$ cat config.mk
export PLATFORM = ihp-sg13g2
export DESIGN_NAME = mac_arbiter_flat
export DESIGN_NICKNAME = d
export VERILOG_FILES = /design/src/rtl/mac_arbiter_if.sv /design/src/rtl/mac_arbiter.sv /design/src/flat_wrapper.sv
export SDC_FILE = /design/constraint.sdc
export NUM_CORES = 1
export LEC_CHECK = 0
export BUFFER_PORTS_ARGS = -buffer_cell sg13g2_buf_4
export CAP_MARGIN = 20
export CELL_PAD_IN_SITES_DETAIL_PLACEMENT = 1
export CELL_PAD_IN_SITES_GLOBAL_PLACEMENT = 1
export CORE_ASPECT_RATIO = 0.5
export CORE_MARGIN = 20
export CORE_UTILIZATION = 37
export DETAILED_ROUTE_END_ITERATION = 6
export PLACE_DENSITY = 0.83
export SETUP_SLACK_MARGIN = 0.02
export SLEW_MARGIN = 20
export SYNTH_ARGS = -nofsm -noshare
export SYNTH_HDL_FRONTEND = slang
export SYNTH_SLANG_ARGS = --single-unit
export TNS_END_PERCENT = 5
$ cat constraint.sdc
create_clock -name clk -period 1.55 [get_ports clk]
set_input_delay 0.31 -clock clk [delete_from_list [all_inputs] [get_ports clk]]
set_output_delay 0.31 -clock clk [all_outputs]
set_load 0.03 [all_outputs]
$ cat src/rtl/mac_arbiter_if.sv
// Client request/operand/result signals plus the shared-MAC port of the two-client
// MAC arbiter. The master side is the clients and the external MAC together.
interface mac_arbiter_if #(
    parameter int DATA_W = 8,
    parameter int ACC_W  = 19,
    parameter int LEN_W  = 4
);
    logic                     req0;
    logic                     req1;
    logic        [LEN_W-1:0]  len0;
    logic        [LEN_W-1:0]  len1;
    logic signed [DATA_W-1:0] a0;
    logic signed [DATA_W-1:0] b0;
    logic signed [DATA_W-1:0] a1;
    logic signed [DATA_W-1:0] b1;
    logic                     gnt0;
    logic                     gnt1;
    logic                     ack0;
    logic                     ack1;
    logic                     rdy0;
    logic                     rdy1;
    logic signed [ACC_W-1:0]  result;
    logic signed [DATA_W-1:0] mac_a;
    logic signed [DATA_W-1:0] mac_b;
    logic                     mac_clr;
    logic signed [ACC_W-1:0]  mac_out;
    logic                     busy;

    modport slave (
        input  req0, req1, len0, len1, a0, b0, a1, b1, mac_out,
        output gnt0, gnt1, ack0, ack1, rdy0, rdy1, result, mac_a, mac_b, mac_clr, busy
    );

    modport master (
        output req0, req1, len0, len1, a0, b0, a1, b1, mac_out,
        input  gnt0, gnt1, ack0, ack1, rdy0, rdy1, result, mac_a, mac_b, mac_clr, busy
    );
endinterface

$ cat src/rtl/mac_arbiter.sv
// Round-robin arbiter sharing one external multiply-accumulate unit between two
// clients, each requesting a signed dot product of up to 2**LEN_W-1 beats.
module mac_arbiter #(
    parameter int DATA_W = 8,
    parameter int ACC_W  = 19,
    parameter int LEN_W  = 4
) (
    input  logic         clk,
    input  logic         reset,
    mac_arbiter_if.slave bus
);
    typedef enum logic [1:0] {
        IDLE  = 2'd0,
        CLEAR = 2'd1,
        RUN   = 2'd2,
        DONE  = 2'd3
    } state_t;

    state_t                  r_state;
    logic                    r_id;
    logic                    r_lastServed;
    logic [LEN_W-1:0]        r_count;
    logic                    r_gnt0;
    logic                    r_gnt1;
    logic                    r_ack0;
    logic                    r_ack1;
    logic                    r_rdy0;
    logic                    r_rdy1;
    logic                    r_clr;
    logic                    r_busy;
    logic signed [ACC_W-1:0] r_result;

    logic                     w_anyReq;
    logic                     w_pick;
    logic signed [DATA_W-1:0] w_macA;
    logic signed [DATA_W-1:0] w_macB;

    assign w_anyReq = bus.req0 | bus.req1;
    // With both clients requesting, the one not served last wins.
    assign w_pick   = (bus.req0 & bus.req1) ? ~r_lastServed : bus.req1;

    always_ff @(posedge clk) begin
        if (reset) begin
            r_state      <= IDLE;
            r_id         <= 1'b0;
            r_lastServed <= 1'b1;
            r_count      <= '0;
            r_gnt0       <= 1'b0;
            r_gnt1       <= 1'b0;
            r_ack0       <= 1'b0;
            r_ack1       <= 1'b0;
            r_rdy0       <= 1'b0;
            r_rdy1       <= 1'b0;
            r_clr        <= 1'b0;
            r_busy       <= 1'b0;
            r_result     <= '0;
        end else begin
            r_rdy0 <= 1'b0;
            r_rdy1 <= 1'b0;
            case (r_state)
                IDLE: begin
                    if (w_anyReq) begin
                        r_id    <= w_pick;
                        r_count <= w_pick ? bus.len1 : bus.len0;
                        r_gnt0  <= ~w_pick;
                        r_gnt1  <= w_pick;
                        r_clr   <= 1'b1;
                        r_busy  <= 1'b1;
                        r_state <= CLEAR;
                    end
                end
                CLEAR: begin
                    r_clr <= 1'b0;
                    if (r_count != '0) begin
                        r_ack0  <= ~r_id;
                        r_ack1  <= r_id;
                        r_state <= RUN;
                    end else begin
                        r_state <= DONE;
                    end
                end
                RUN: begin
                    r_count <= r_count - LEN_W'(1);
                    if (r_count == LEN_W'(1)) begin
                        r_ack0  <= 1'b0;
                        r_ack1  <= 1'b0;
                        r_state <= DONE;
                    end
                end
                DONE: begin
                    // The MAC has absorbed the last beat by now, so its output is the full sum.
                    r_result     <= bus.mac_out;
                    r_rdy0       <= ~r_id;
                    r_rdy1       <= r_id;
                    r_lastServed <= r_id;
                    r_gnt0       <= 1'b0;
                    r_gnt1       <= 1'b0;
                    r_busy       <= 1'b0;
                    r_state      <= IDLE;
                end
                default: r_state <= IDLE;
            endcase
        end
    end

    // Operands pass straight through so each beat reaches the MAC in the cycle it is acked.
    assign w_macA = r_ack0 ? bus.a0 : (r_ack1 ? bus.a1 : '0);
    assign w_macB = r_ack0 ? bus.b0 : (r_ack1 ? bus.b1 : '0);

    assign bus.mac_a   = w_macA;
    assign bus.mac_b   = w_macB;
    assign bus.mac_clr = r_clr;
    assign bus.gnt0    = r_gnt0;
    assign bus.gnt1    = r_gnt1;
    assign bus.ack0    = r_ack0;
    assign bus.ack1    = r_ack1;
    assign bus.rdy0    = r_rdy0;
    assign bus.rdy1    = r_rdy1;
    assign bus.result  = r_result;
    assign bus.busy    = r_busy;
endmodule

$ cat src/flat_wrapper.sv
// flat-port wrapper written by rule: the top's interface ports become plain ports
module mac_arbiter_flat 
#(
    parameter int DATA_W = 8,
    parameter int ACC_W  = 19,
    parameter int LEN_W  = 4
)
  (clk, reset, bus_req0, bus_req1, bus_len0, bus_len1, bus_a0, bus_b0, bus_a1, bus_b1, bus_mac_out, bus_gnt0, bus_gnt1, bus_ack0, bus_ack1, bus_rdy0, bus_rdy1, bus_result, bus_mac_a, bus_mac_b, bus_mac_clr, bus_busy);
  mac_arbiter_if #(.DATA_W(DATA_W), .ACC_W(ACC_W), .LEN_W(LEN_W)) bus_i ();
  input  logic clk;
  input  logic reset;
  input wire logic [$bits(bus_i.req0)-1:0] bus_req0;
  input wire logic [$bits(bus_i.req1)-1:0] bus_req1;
  input wire logic [$bits(bus_i.len0)-1:0] bus_len0;
  input wire logic [$bits(bus_i.len1)-1:0] bus_len1;
  input wire logic [$bits(bus_i.a0)-1:0] bus_a0;
  input wire logic [$bits(bus_i.b0)-1:0] bus_b0;
  input wire logic [$bits(bus_i.a1)-1:0] bus_a1;
  input wire logic [$bits(bus_i.b1)-1:0] bus_b1;
  input wire logic [$bits(bus_i.mac_out)-1:0] bus_mac_out;
  output wire logic [$bits(bus_i.gnt0)-1:0] bus_gnt0;
  output wire logic [$bits(bus_i.gnt1)-1:0] bus_gnt1;
  output wire logic [$bits(bus_i.ack0)-1:0] bus_ack0;
  output wire logic [$bits(bus_i.ack1)-1:0] bus_ack1;
  output wire logic [$bits(bus_i.rdy0)-1:0] bus_rdy0;
  output wire logic [$bits(bus_i.rdy1)-1:0] bus_rdy1;
  output wire logic [$bits(bus_i.result)-1:0] bus_result;
  output wire logic [$bits(bus_i.mac_a)-1:0] bus_mac_a;
  output wire logic [$bits(bus_i.mac_b)-1:0] bus_mac_b;
  output wire logic [$bits(bus_i.mac_clr)-1:0] bus_mac_clr;
  output wire logic [$bits(bus_i.busy)-1:0] bus_busy;
  assign bus_i.req0 = bus_req0;
  assign bus_i.req1 = bus_req1;
  assign bus_i.len0 = bus_len0;
  assign bus_i.len1 = bus_len1;
  assign bus_i.a0 = bus_a0;
  assign bus_i.b0 = bus_b0;
  assign bus_i.a1 = bus_a1;
  assign bus_i.b1 = bus_b1;
  assign bus_i.mac_out = bus_mac_out;
  assign bus_gnt0 = bus_i.gnt0;
  assign bus_gnt1 = bus_i.gnt1;
  assign bus_ack0 = bus_i.ack0;
  assign bus_ack1 = bus_i.ack1;
  assign bus_rdy0 = bus_i.rdy0;
  assign bus_rdy1 = bus_i.rdy1;
  assign bus_result = bus_i.result;
  assign bus_mac_a = bus_i.mac_a;
  assign bus_mac_b = bus_i.mac_b;
  assign bus_mac_clr = bus_i.mac_clr;
  assign bus_busy = bus_i.busy;
  mac_arbiter #(.DATA_W(DATA_W), .ACC_W(ACC_W), .LEN_W(LEN_W)) u_core (.clk(clk), .reset(reset), .bus(bus_i));
endmodule
==> results by group, run 1 <==
Clock tree
  – Post-CTS setup buffers: 0
  – Longest Clk Path Bufs: 2
  – Clk sinks: 35
  – TritonCTS buffer count: 9
  – Root Buffer: buf_4
  – # resized after CTS: 0
  – CTS Hold Buffers Added: 0
  – Worst skew pair latency: 0.23 ns
  – H-tree depth: 3
  – CTS tree: done
  – Clock slew at reported path FFs: 0.05 ns

Routing
  – Routed WL: slightly below 10000 um
  – Metal2 WL: ~5600 um
  – Iter 0 DRT Violations: between 100 and 150
  – ANT nets after route: 0
  – DRC viols: 0
  – Wirelength per Cell: roughly 27 um
  – Vias: 1868
  – Avg Vias per Cell: 5.175
  – Metal3 WL: roughly 4000 um
  – DR WL Metal4: between 70 and 80 um
  – First-pass DRT Iterations: 4

Layout
  – P&R area growth vs syn: 57.37%
  – Share of layout cells above drive strength 1: about a third
  – Ant diodes: 0
  – Number of nets in the layout: ~420

Critical path
  – Slowest cell on the critical path: dfrbpq_1
  – Worst-path cell chain: nor2b_2 -> buf_1 -> a22oi_1 -> inv_1 -> buf_4
  – WP data required: approximately 1.2 ns
  – Worst setup SP type: flop
  – Critical path class: reg2out
  – Arrival time of the worst setup path: around 1.0 ns
  – CP endpoint kind: primary output
  – Max FO, Critical Path: 8
  – Reg2Reg Launch Point: u_core.r_state[0]
  – Max stage delay on crit path: ~0.21 ns
  – Worst r2r path cells: 5
  – Internal reg-to-reg setup slack: between 0.4 and 0.5 ns
  – Critical R2R Capture: u_core.bus.result[6]

Global route
  – GR Util All Layers: 7.366%
  – Initial antenna violation count: 0
  – First-pass GRT wire length: between 10000 and 15000 um
  – Remaining global-route overflow: 0
  – Largest net degree at the start of global routing: 9
  – Vias in the first global route: between 2000 and 2500

Worst hold path
  – Hold Crit Start: reset
  – Hold Path End: u_core.r_state[1]
  – HP Class: in2reg
  – Hold Path Depth: 2

Yosys
  – Register area share after synthesis: between 50% and 60%
  – Yosys warning count: 1
  – Mean Syn Cell Area: approximately 16 sq um
  – Post-Syn Instances: 206
  – Netlist cell types: 28
  – #FFs+latches synth: 35
  – Cell area after synthesis: about 3300 sq um

STA
  – Relative slew slack: 85.72%
  – Clock Skew: about 0.0076 ns
  – Tmin final: approximately 1.3 ns
  – Max-fanout violation count: 0
  – Slew Viols, Final: 0
  – Fmax: 746.5 MHz
  – Worst slew pin tran: about 0.36 ns
  – Unrepaired setup endpoints after global routing: no
  – Final worst setup slack: around 0.21 ns
  – Setup Viol. Count Final: 0
  – Crit share post-route: slightly below 90%
  – Setup TNS: 0 ns
  – Fin. Hold Viols: 0

Placement
  – Detailed Place HPWL: around 8500 um
  – Place WS: approximately 0.31 ns
  – PortBufs: 105
  – Gpl congestion: 0.5416

Pwr
  – Pwr Density: 469.2 nW/um^2
  – VDD IR max: ~0.011 V
  – Sequential Power Share: between 50% and 60%
  – LEAKAGE: approximately 180 nW
  – Internal power: roughly 1.8 mW
  – Sw frac: ~24%
  – Clk pwr share: around a fifth
  – Gate power share: between 20% and 30%
  – Psw: between 500 and 600 uW

Die
  – CORE AREA: between 8000 and 9000 sq um
  – Die area: about 18000 sq um
  – Tapcell count: 0
  – Initial Util: 40.69%
  – Die X: about 170 um
  – Row cnt: 16
  – IO Count: around 110
  – Die Span Y: ~110 um

Job
  – Max cap viols: 0

Status
  – Status: finished, final reports clean
registers in the layout, summed over array words and instances (netlist names):
register,flops
u_core.bus.mac_clr,1
u_core.bus.result,19
u_core.r_lastServed,1
u_core.bus.ack0,1
u_core.r_id,1
u_core.r_state,2
u_core.bus.rdy0,1
u_core.r_count,4
u_core.bus.busy,1
u_core.bus.gnt1,1
u_core.bus.gnt0,1
u_core.bus.ack1,1
u_core.bus.rdy1,1
metal layers:
metal   part of all wire [%]  track usage [%]  up-vias
Metal3                    41            10.66       13
Metal2                    58            19.99      858
Metal4                  0.77                0        0
Metal1                     -                -      997
Metal5                     0                0        -
power by group through the flow:
stage | Sequential, mW | Combinational [mW] | Clock [mW]
finish | 1.38 | 0.574 | 0.449
global placement | 1.39 | 0.559 | 0
floorplan | 1.42 | 0.301 | 0
detailed placement | 1.40 | 0.574 | 0
CTS | 1.38 | 0.576 | 0.457
global route | 1.39 | 0.623 | 0.503
how the worst max path moves through the flow:
stage | end | startpoint | cells past startpoint | slack [ns]
floorplan | bus_mac_a[0] | u_core.bus.ack0 | 5 | 0.43
global placement | u_core.bus.result[7] | reset | 5 | 0.35
detailed placement | u_core.bus.result[6] | reset | 6 | 0.31
CTS | bus_mac_a[0] | u_core.bus.ack1 | 5 | 0.20
global route | bus_mac_b[5] | u_core.bus.ack1 | 5 | 0.11
finish | bus_mac_b[5] | u_core.bus.ack1 | 5 | 0.21
worst max-delay path: cells and delay by family (launching register included):
family          cells  cell delay [ns]
compound gates      1             0.10
flops               1             0.21
buf+inv             3             0.34
simple gates        1             0.15
cell usage after synthesis:
cell type | count | area share [%]
inv_1 | 44 | 7.3
a22oi_1 | 37 | 12
dfrbpq_1 | 35 | 53
a21oi_1 | 11 | 3.1
nor2_1 | 10 | 2.2
o21ai_1 | 9 | 2.5
nand2b_1 | 7 | 1.9
nand2_1 | 6 | 1.3
nand3_1 | 6 | 1.7
buf_1 | 4 | 0.89
buf_2 | 4 | 1.1
buf_8 | 4 | 2.9
a221oi_1 | 3 | 1.3
and2_1 | 3 | 0.84
nand4_1 | 3 | 1.0
nor2b_1 | 3 | 0.84
nor3_1 | 3 | 0.84
and3_1 | 2 | 0.78
nor2b_2 | 2 | 0.78
or2_1 | 2 | 0.56
a21o_1 | 1 | 0.39
nand2_2 | 1 | 0.33
nand3b_1 | 1 | 0.39
nor3_2 | 1 | 0.50
or3_1 | 1 | 0.39
or4_1 | 1 | 0.45
tiehi | 1 | 0.22
xor2_1 | 1 | 0.45
placed cells by master, fill, tap and decap left out, types with 2 or more instances in the layout:
cell and count:
a21oi_1 11, a221oi_1 3, a22oi_1 37, and2_1 3, and3_1 2, buf_1 14, buf_4 114, dfrbpq_1 35
inv_1 49, nand2_1 6, nand2b_1 7, nand3_1 6, nand4_1 3, nor2_1 10, nor2b_1 3, nor2b_2 2
nor3_1 3, o21ai_1 9, or2_1 2, tiehi 35
stage by stage:
| step | hold WS (ns) | utilization (%) | instances | power [mW] | area (sq um) |
|---|---|---|---|---|---|
| after floorplan | 0.2768 | - | 240 | 1.718 | 3507 |
| after global placement | 0.2838 | 62.07 | 347 | 1.953 | 4973 |
| after detailed placement | 0.2917 | 62.07 | 347 | 1.974 | 4973 |
| after CTS | 0.2201 | 64.04 | 361 | 2.418 | 5131 |
| after global routing | 0.2039 | 64.04 | 361 | 2.519 | 5131 |
| final | 0.2306 | 64.04 | 361 | 2.407 | 5131 |
final cells by class:
class                   count  area [sq um]
clock buffers               9         130.6
repair buffers            119          1626
flip-flops and latches     35          1715
fillers                   538          2881
clock inverters             5         27.22
multi-input cells         114          1139
tie cells                  35         254.0
inverters                  44         239.5
kinds of logic after synthesis:
| logic type | share of synthesized area (%) |
|---|---|
| AO/OA/AOI/OAI | 19.61 |
| flip-flops | 52.61 |
| buffers and inverters | 12.25 |
| XOR/XNOR | 0.4454 |
| other | 0.2227 |
| AND/OR/NAND/NOR | 14.86 |
Power figures use the tool's default switching activity.
==> run 2, diff against run 1 <==
PLACE_DENSITY = 0.84   (was 0.83)
==> run 2 against run 1 <==
  * Cell area up 0.18%
  * Total power is 0.72% lower
  * Die area stayed put
  * Largest power group unchanged
  * Non-clock buffer count grew 1
  * Clock power is 3% lower
  * Clock skew fell by 0.0046 ns
  * Critical endpoint is now bus_mac_a[5]
  * Critical path depth is the same
  * Sequential share of layout area down 0.059 points
==> results by group, run 2 (synthesis gave the netlist of run 1 again) <==
Status
  – Status: finished, final reports clean

Clock tree
  – CTS Hold Buffers Added: 0 (unchanged)
  – Clk sinks: 35 (unchanged)
  – Post-CTS setup buffers: 0 (unchanged)
  – Longest Clk Path Bufs: 2 (unchanged)
  – H-tree depth: 3 (unchanged)
  – Worst skew pair latency: 0.22 ns (about the same)
  – TritonCTS buffer count: 9 (unchanged)
  – Clock slew at reported path FFs: 0.04 ns (about the same)
  – CTS tree: done
  – # resized after CTS: 0 (unchanged)
  – Root Buffer: buf_4

Routing
  – ANT nets after route: 0 (unchanged)
  – Vias: 1866 (-0.11%)
  – DRC viols: 0 (unchanged)
  – First-pass DRT Iterations: 4 (unchanged)
  – Routed WL: 9487 um (-2.0%)
  – Iter 0 DRT Violations: 115 (-2.5%)
  – Wirelength per Cell: 26.21 um (-2.3%)
  – Avg Vias per Cell: 5.155 (-0.38%)

Placement
  – Place WS: 0.3619 ns (+0.05010 ns)
  – Dpl cell area: 4982 sq um (+0.18%)
  – Gpl congestion: 0.5266 (-2.8%)
  – Detailed Place HPWL: 8297 um (-2.0%)
  – Placed Cells: 348 (+0.29%)
  – PortBufs: 105 (unchanged)

Die
  – IO Count: 106 (unchanged)
  – Die Span Y: 106.4 um (unchanged)
  – Die X: 172.8 um (unchanged)
  – Initial Util: 40.69% (unchanged)
  – Die area: 18380 sq um (unchanged)
  – Row cnt: 16 (unchanged)
  – CORE AREA: 8012 sq um (unchanged)
  – Tapcell count: 0 (unchanged)

Worst hold path
  – Hold Path Depth: 2 (unchanged)
  – HP Class: in2reg

STA
  – Setup Viol. Count Final: 0 (unchanged)
  – Relative slew slack: 86.72% (+1.0 points)
  – Fin. Hold Viols: 0 (unchanged)
  – Slew Viols, Final: 0 (unchanged)
  – Final hold slack: 0.2380 ns (+0.007321 ns)
  – Fmax: 789.4 MHz (+5.7%)
  – Worst slew pin tran: 0.3329 ns (-0.02523 ns)
  – Setup TNS: 0 ns (unchanged)
  – Crit share post-route: 81.73% (-4.7 points)
  – Unrepaired setup endpoints after global routing: no
  – Tmin final: 1.267 ns (-0.07284 ns)
  – Final worst setup slack: 0.2832 ns (+0.07284 ns)
  – Clock Skew: 0.003000 ns (-0.004566 ns)
  – Max-fanout violation count: 0 (unchanged)

Global route
  – GRT busiest layer: Metal2
  – GR Util All Layers: 7.162% (-0.20 points)
  – Remaining global-route overflow: 0 (unchanged)
  – Initial antenna violation count: 0 (unchanged)
  – GR Layer Usage Metal3: 10.92% (+0.25 points)
  – GR Util Metal2: 18.71% (-1.3 points)
  – Vias in the first global route: 1986 (-2.3%)
  – Largest net degree at the start of global routing: 9 (unchanged)
  – First-pass GRT wire length: 14420 um (-2.2%)
  – Global Route Metal4 Usage: 0% (unchanged)

Critical path
  – Worst setup SP type: flop
  – CP endpoint kind: primary output
  – Critical path endpoint: bus_mac_a[5]
  – Worst r2r path cells: 6 (+1)
  – WP data required: 1.24 ns (about the same)
  – Critical path class: reg2out
  – Internal reg-to-reg setup slack: 0.46 ns (+0.04 ns)
  – Max FO, Critical Path: 8 (unchanged)
  – Arrival time of the worst setup path: 0.96 ns (-0.07 ns)
  – Reg2Reg Launch Point: u_core.r_state[1]
  – Critical R2R Capture: u_core.bus.ack1
  – Origin of the worst setup path: u_core.bus.ack1

Job
  – Max cap viols: 0 (unchanged)

Layout
  – Post-Layout Cell Count: 362 (+0.28%)
  – Most frequent cells in the layout: buf_4, inv_1, a22oi_1
  – P&R area growth vs syn: 57.65%
  – Largest register FFs: 19 (unchanged)
  – Commonest non-fill, non-tap cell in the layout: buf_4
  – Number of nets in the layout: 422 (+0.24%)
  – Share of layout cells above drive strength 1: 32.87% (+0.19 points)
  – Ant diodes: 0 (unchanged)
  – Final Cell Area: 5140 sq um (+0.18%)
  – Final core occ: 64.15% (+0.11 points)

Pwr
  – Gate power share: 24.1% (+0.3 points)
  – Pwr Density: 465.0 nW/um^2 (-0.90%)
  – Psw: 568.3 uW (-3.3%)
  – Sw frac: 23.78% (-0.64 points)
  – VDD IR max: 0.008126 V (-25%)
  – Clk pwr share: 18.2% (-0.5 points)
  – Internal power: 1.822 mW (+0.12%)
  – Total power: 2.390 mW (-0.72%)
  – LEAKAGE: 180.1 nW (-1.4%)
  – Sequential Power Share: 57.7% (+0.2 points)
-- run 2: cell types whose count changed in the layout (fill, tap and decap cells not counted) --
cell / before / now
buf_2: 0 / 1
-- run 2: how the worst min path moves through the flow --
stage,from,to
after floorplan,u_core.r_lastServed,u_core.r_lastServed
after global placement,u_core.bus.busy,u_core.bus.busy
after detailed placement,u_core.bus.busy,u_core.bus.busy
after CTS,reset,u_core.r_state[1]
after global routing,reset,u_core.r_state[1]
final,reset,u_core.r_state[1]
-- run 2: metal layers --
| metal | vias to the layer above | routed length, um |
|---|---|---|
| Metal1 | 1006 | - |
| Metal2 | 848 | 5085 |
| Metal3 | 12 | 4299 |
| Metal4 | 0 | 101 |
| Metal5 | - | 0 |
-- run 2: cell type report --
class,instances,area [sq um]
clock inverter,5,27.22
timing repair buffer,120,1635
tie,35,254.0
clock buffer,9,130.6
fill,554,2872
sequential,35,1715
multi-input combinational,114,1139
inverter,44,239.5
-- run 2: critical path: stages, from the launching register on --
cell      delay [ns]
dfrbpq_1        0.20
nor2b_2         0.11
buf_1           0.16
a22oi_1         0.10
inv_1           0.05
buf_4           0.12
-- run 2: power groups by stage --
stage / sequential, mW / combinational [mW] / clock, mW
6_report: 1.38 / 0.577 / 0.435
5_1_grt: 1.39 / 0.629 / 0.495
4_1_cts: 1.38 / 0.580 / 0.452
3_5_place_dp: 1.39 / 0.577 / 0
3_3_place_gp: 1.39 / 0.566 / 0
2_1_floorplan: 1.42 / 0.301 / 0
==> run 3, diff against run 2 <==
CORE_UTILIZATION = 31   (was 37)
PLACE_DENSITY = 0.75   (was 0.84)
clock period = 1.1 ns   (was 1.55 ns; I/O delays follow)
==> run 3 against run 2 <==
  * Clock power up 130%
  * Count of clock-buffer cells in the layout stayed put
  * Sequential share of layout area fell by 2.1 points
  * Non-clock buffer count increased by 9
  * Flip-flop and latch count unchanged
  * Register-to-register slack got worse by 0.34 ns
  * Hold slack got worse by 0.035 ns
  * Cell count is 2.5% higher
  * Largest cell class is now buffers
==> results by group, run 3 (synthesis gave the netlist of run 1 again) <==
Layout
  – Post-Layout Cell Count: 371 (+2.5%)
  – P&R area growth vs syn: 68.34%
  – Most frequent cells in the layout: buf_4, inv_1, a22oi_1
  – Share of layout cells above drive strength 1: 35.04% (+2.2 points)
  – Fillers: 664 (+20%)
  – Largest register FFs: 19 (unchanged)
  – Ant diodes: 0 (unchanged)
  – Commonest non-fill, non-tap cell in the layout: buf_4
  – Number of nets in the layout: 431 (+2.1%)

Routing
  – Iter 0 DRT Violations: 131 (+14%)
  – First-pass DRT Iterations: 4 (unchanged)
  – DRC viols: 0 (unchanged)
  – Wirelength per Cell: 26.68 um (+1.8%)
  – Avg Vias per Cell: 5.049 (-2.1%)
  – Vias: 1873 (+0.38%)
  – ANT nets after route: 0 (unchanged)
  – Routed WL: 9897 um (+4.3%)

Die
  – Initial Util: 33.17% (-7.5 points)
  – CORE AREA: 9830 sq um (+23%)
  – Tapcell count: 0 (unchanged)
  – Die X: 185.0 um (+7.1%)
  – IO Count: 106 (unchanged)
  – Die Span Y: 112.5 um (+5.8%)
  – Die area: 20820 sq um (+13%)
  – Row cnt: 18 (+2)

Critical path
  – CP endpoint kind: primary output
  – Internal reg-to-reg setup slack: 0.12 ns (-0.34 ns)
  – Worst r2r path cells: 5 (-1)
  – Reg2Reg Launch Point: u_core.r_state[1]
  – Critical R2R Capture: u_core.bus.gnt1
  – Critical path class: reg2out
  – Arrival time of the worst setup path: 0.87 ns (-0.09 ns)
  – WP data required: 0.88 ns (-0.36 ns)
  – Worst setup SP type: flop
  – Max FO, Critical Path: 8 (unchanged)

Worst hold path
  – Hold Crit Start: reset
  – Hold Path End: u_core.bus.ack1
  – HP Class: in2reg
  – Hold Path Depth: 2 (unchanged)

Clock tree
  – H-tree depth: 3 (unchanged)
  – CTS Hold Buffers Added: 0 (unchanged)
  – CTS tree: done
  – Worst skew pair latency: 0.17 ns (-0.05 ns)
  – Clk sinks: 35 (unchanged)
  – TritonCTS buffer count: 9 (unchanged)
  – Root Buffer: buf_8
  – Clock slew at reported path FFs: 0.03 ns (about the same)
  – Longest Clk Path Bufs: 2 (unchanged)

Job
  – Max cap viols: 0 (unchanged)

Global route
  – First-pass GRT wire length: 14730 um (+2.1%)
  – Remaining global-route overflow: 0 (unchanged)
  – Global Route Metal4 Usage: 0% (unchanged)
  – GR Util Metal2: 17.21% (-1.5 points)
  – Initial antenna violation count: 0 (unchanged)
  – Vias in the first global route: 2007 (+1.1%)
  – GR Layer Usage Metal3: 9.082% (-1.8 points)
  – GR Util All Layers: 6.309% (-0.85 points)
  – GRT busiest layer: Metal2
  – Largest net degree at the start of global routing: 9 (unchanged)

Pwr
  – VDD IR max: 0.02202 V (+170%)
  – Total power: 3.861 mW (+62%)
  – LEAKAGE: 284.9 nW (+58%)
  – Pwr Density: 703.5 nW/um^2 (+51%)

Placement
  – Detailed Place HPWL: 8457 um (+1.9%)
  – Gpl congestion: 0.5420 (+2.9%)
  – Place WS: 0.03686 ns (-0.3251 ns)
  – PortBufs: 105 (unchanged)
  – Placed Cells: 354 (+1.7%)

STA
  – Worst slew pin tran: 0.2538 ns (-0.07909 ns)
  – Max-fanout violation count: 0 (unchanged)
  – Final worst setup slack: 0.008792 ns (-0.2744 ns)
  – Clock Skew: 0.005517 ns (+0.002517 ns)
  – Setup Viol. Count Final: 0 (unchanged)
  – Fin. Hold Viols: 0 (unchanged)
  – Slew Viols, Final: 0 (unchanged)
  – Final hold slack: 0.2030 ns (-0.03496 ns)
  – Relative slew slack: 89.88% (+3.2 points)
  – Unrepaired setup endpoints after global routing: yes
  – Crit share post-route: just under 100%
  – Tmin final: ~1.1 ns
  – Fmax: around 920 MHz

Status
  – Status: finished, final reports clean
[run 3: worst max path at each step]
| stage | from | end | slack (ns) | depth (start not counted) |
|---|---|---|---|---|
| 6_report | u_core.bus.ack1 | bus_mac_a[3] | 0.009 | 5 |
| 5_1_grt | u_core.bus.ack1 | bus_mac_b[4] | -0.04 | 5 |
| 4_1_cts | u_core.bus.ack1 | bus_mac_b[5] | 0.02 | 5 |
| 3_5_place_dp | u_core.bus.ack1 | bus_mac_b[4] | 0.04 | 5 |
| 3_3_place_gp | u_core.bus.ack1 | bus_mac_a[3] | 0.10 | 5 |
| 2_1_floorplan | u_core.bus.ack0 | bus_mac_a[0] | 0.07 | 5 |
[run 3: report_power, final]
group,switching (mW),internal (mW)
sequential,0.0695,1.88
combinational,0.460,0.470
clock,0.368,0.614
[run 3: final cells by class]
type,count,area [sq um],share of cell area (%)
tie cells,35,254.0,4.628
inverters,44,243.1,4.430
repair buffers,129,1892,34.48
clock inverters,5,27.22,0.4959
flip-flops and latches,35,1716,31.27
clock buffers,9,212.3,3.868
multi-input cells,114,1143,20.83
[run 3: repair_timing]
| action | 4_1_cts | 5_1_grt |
|---|---|---|
| pin swaps | 1 | 11 |
| endpoints found under the setup margin | 12 | 18 |
| setup buffers | 3 | 0 |
| resized for setup | 12 | 17 |
[run 3: worst max-delay path: stages, from the launching register on]
cell and delay (ns):
dfrbpq_1 0.18, nor2b_2 0.17, buf_8 0.12, a22oi_1 0.06, inv_1 0.08, buf_8 0.10
[run 3: metrics by stage]
stage	TNS (ns)	cell area [sq um]	util, %
3_5_place_dp	0	5026	51.13
6_report	0	5489	55.83
4_1_cts	0	5369	54.61
2_1_floorplan	0	3507	-
3_3_place_gp	0	5026	51.13
5_1_grt	-0.3663	5489	55.83
[run 3: metal layers]
metal,wire length (um),share of wire [%]
Metal2,5937,60
Metal5,0,0
Metal4,50,0.51
Metal3,3908,39
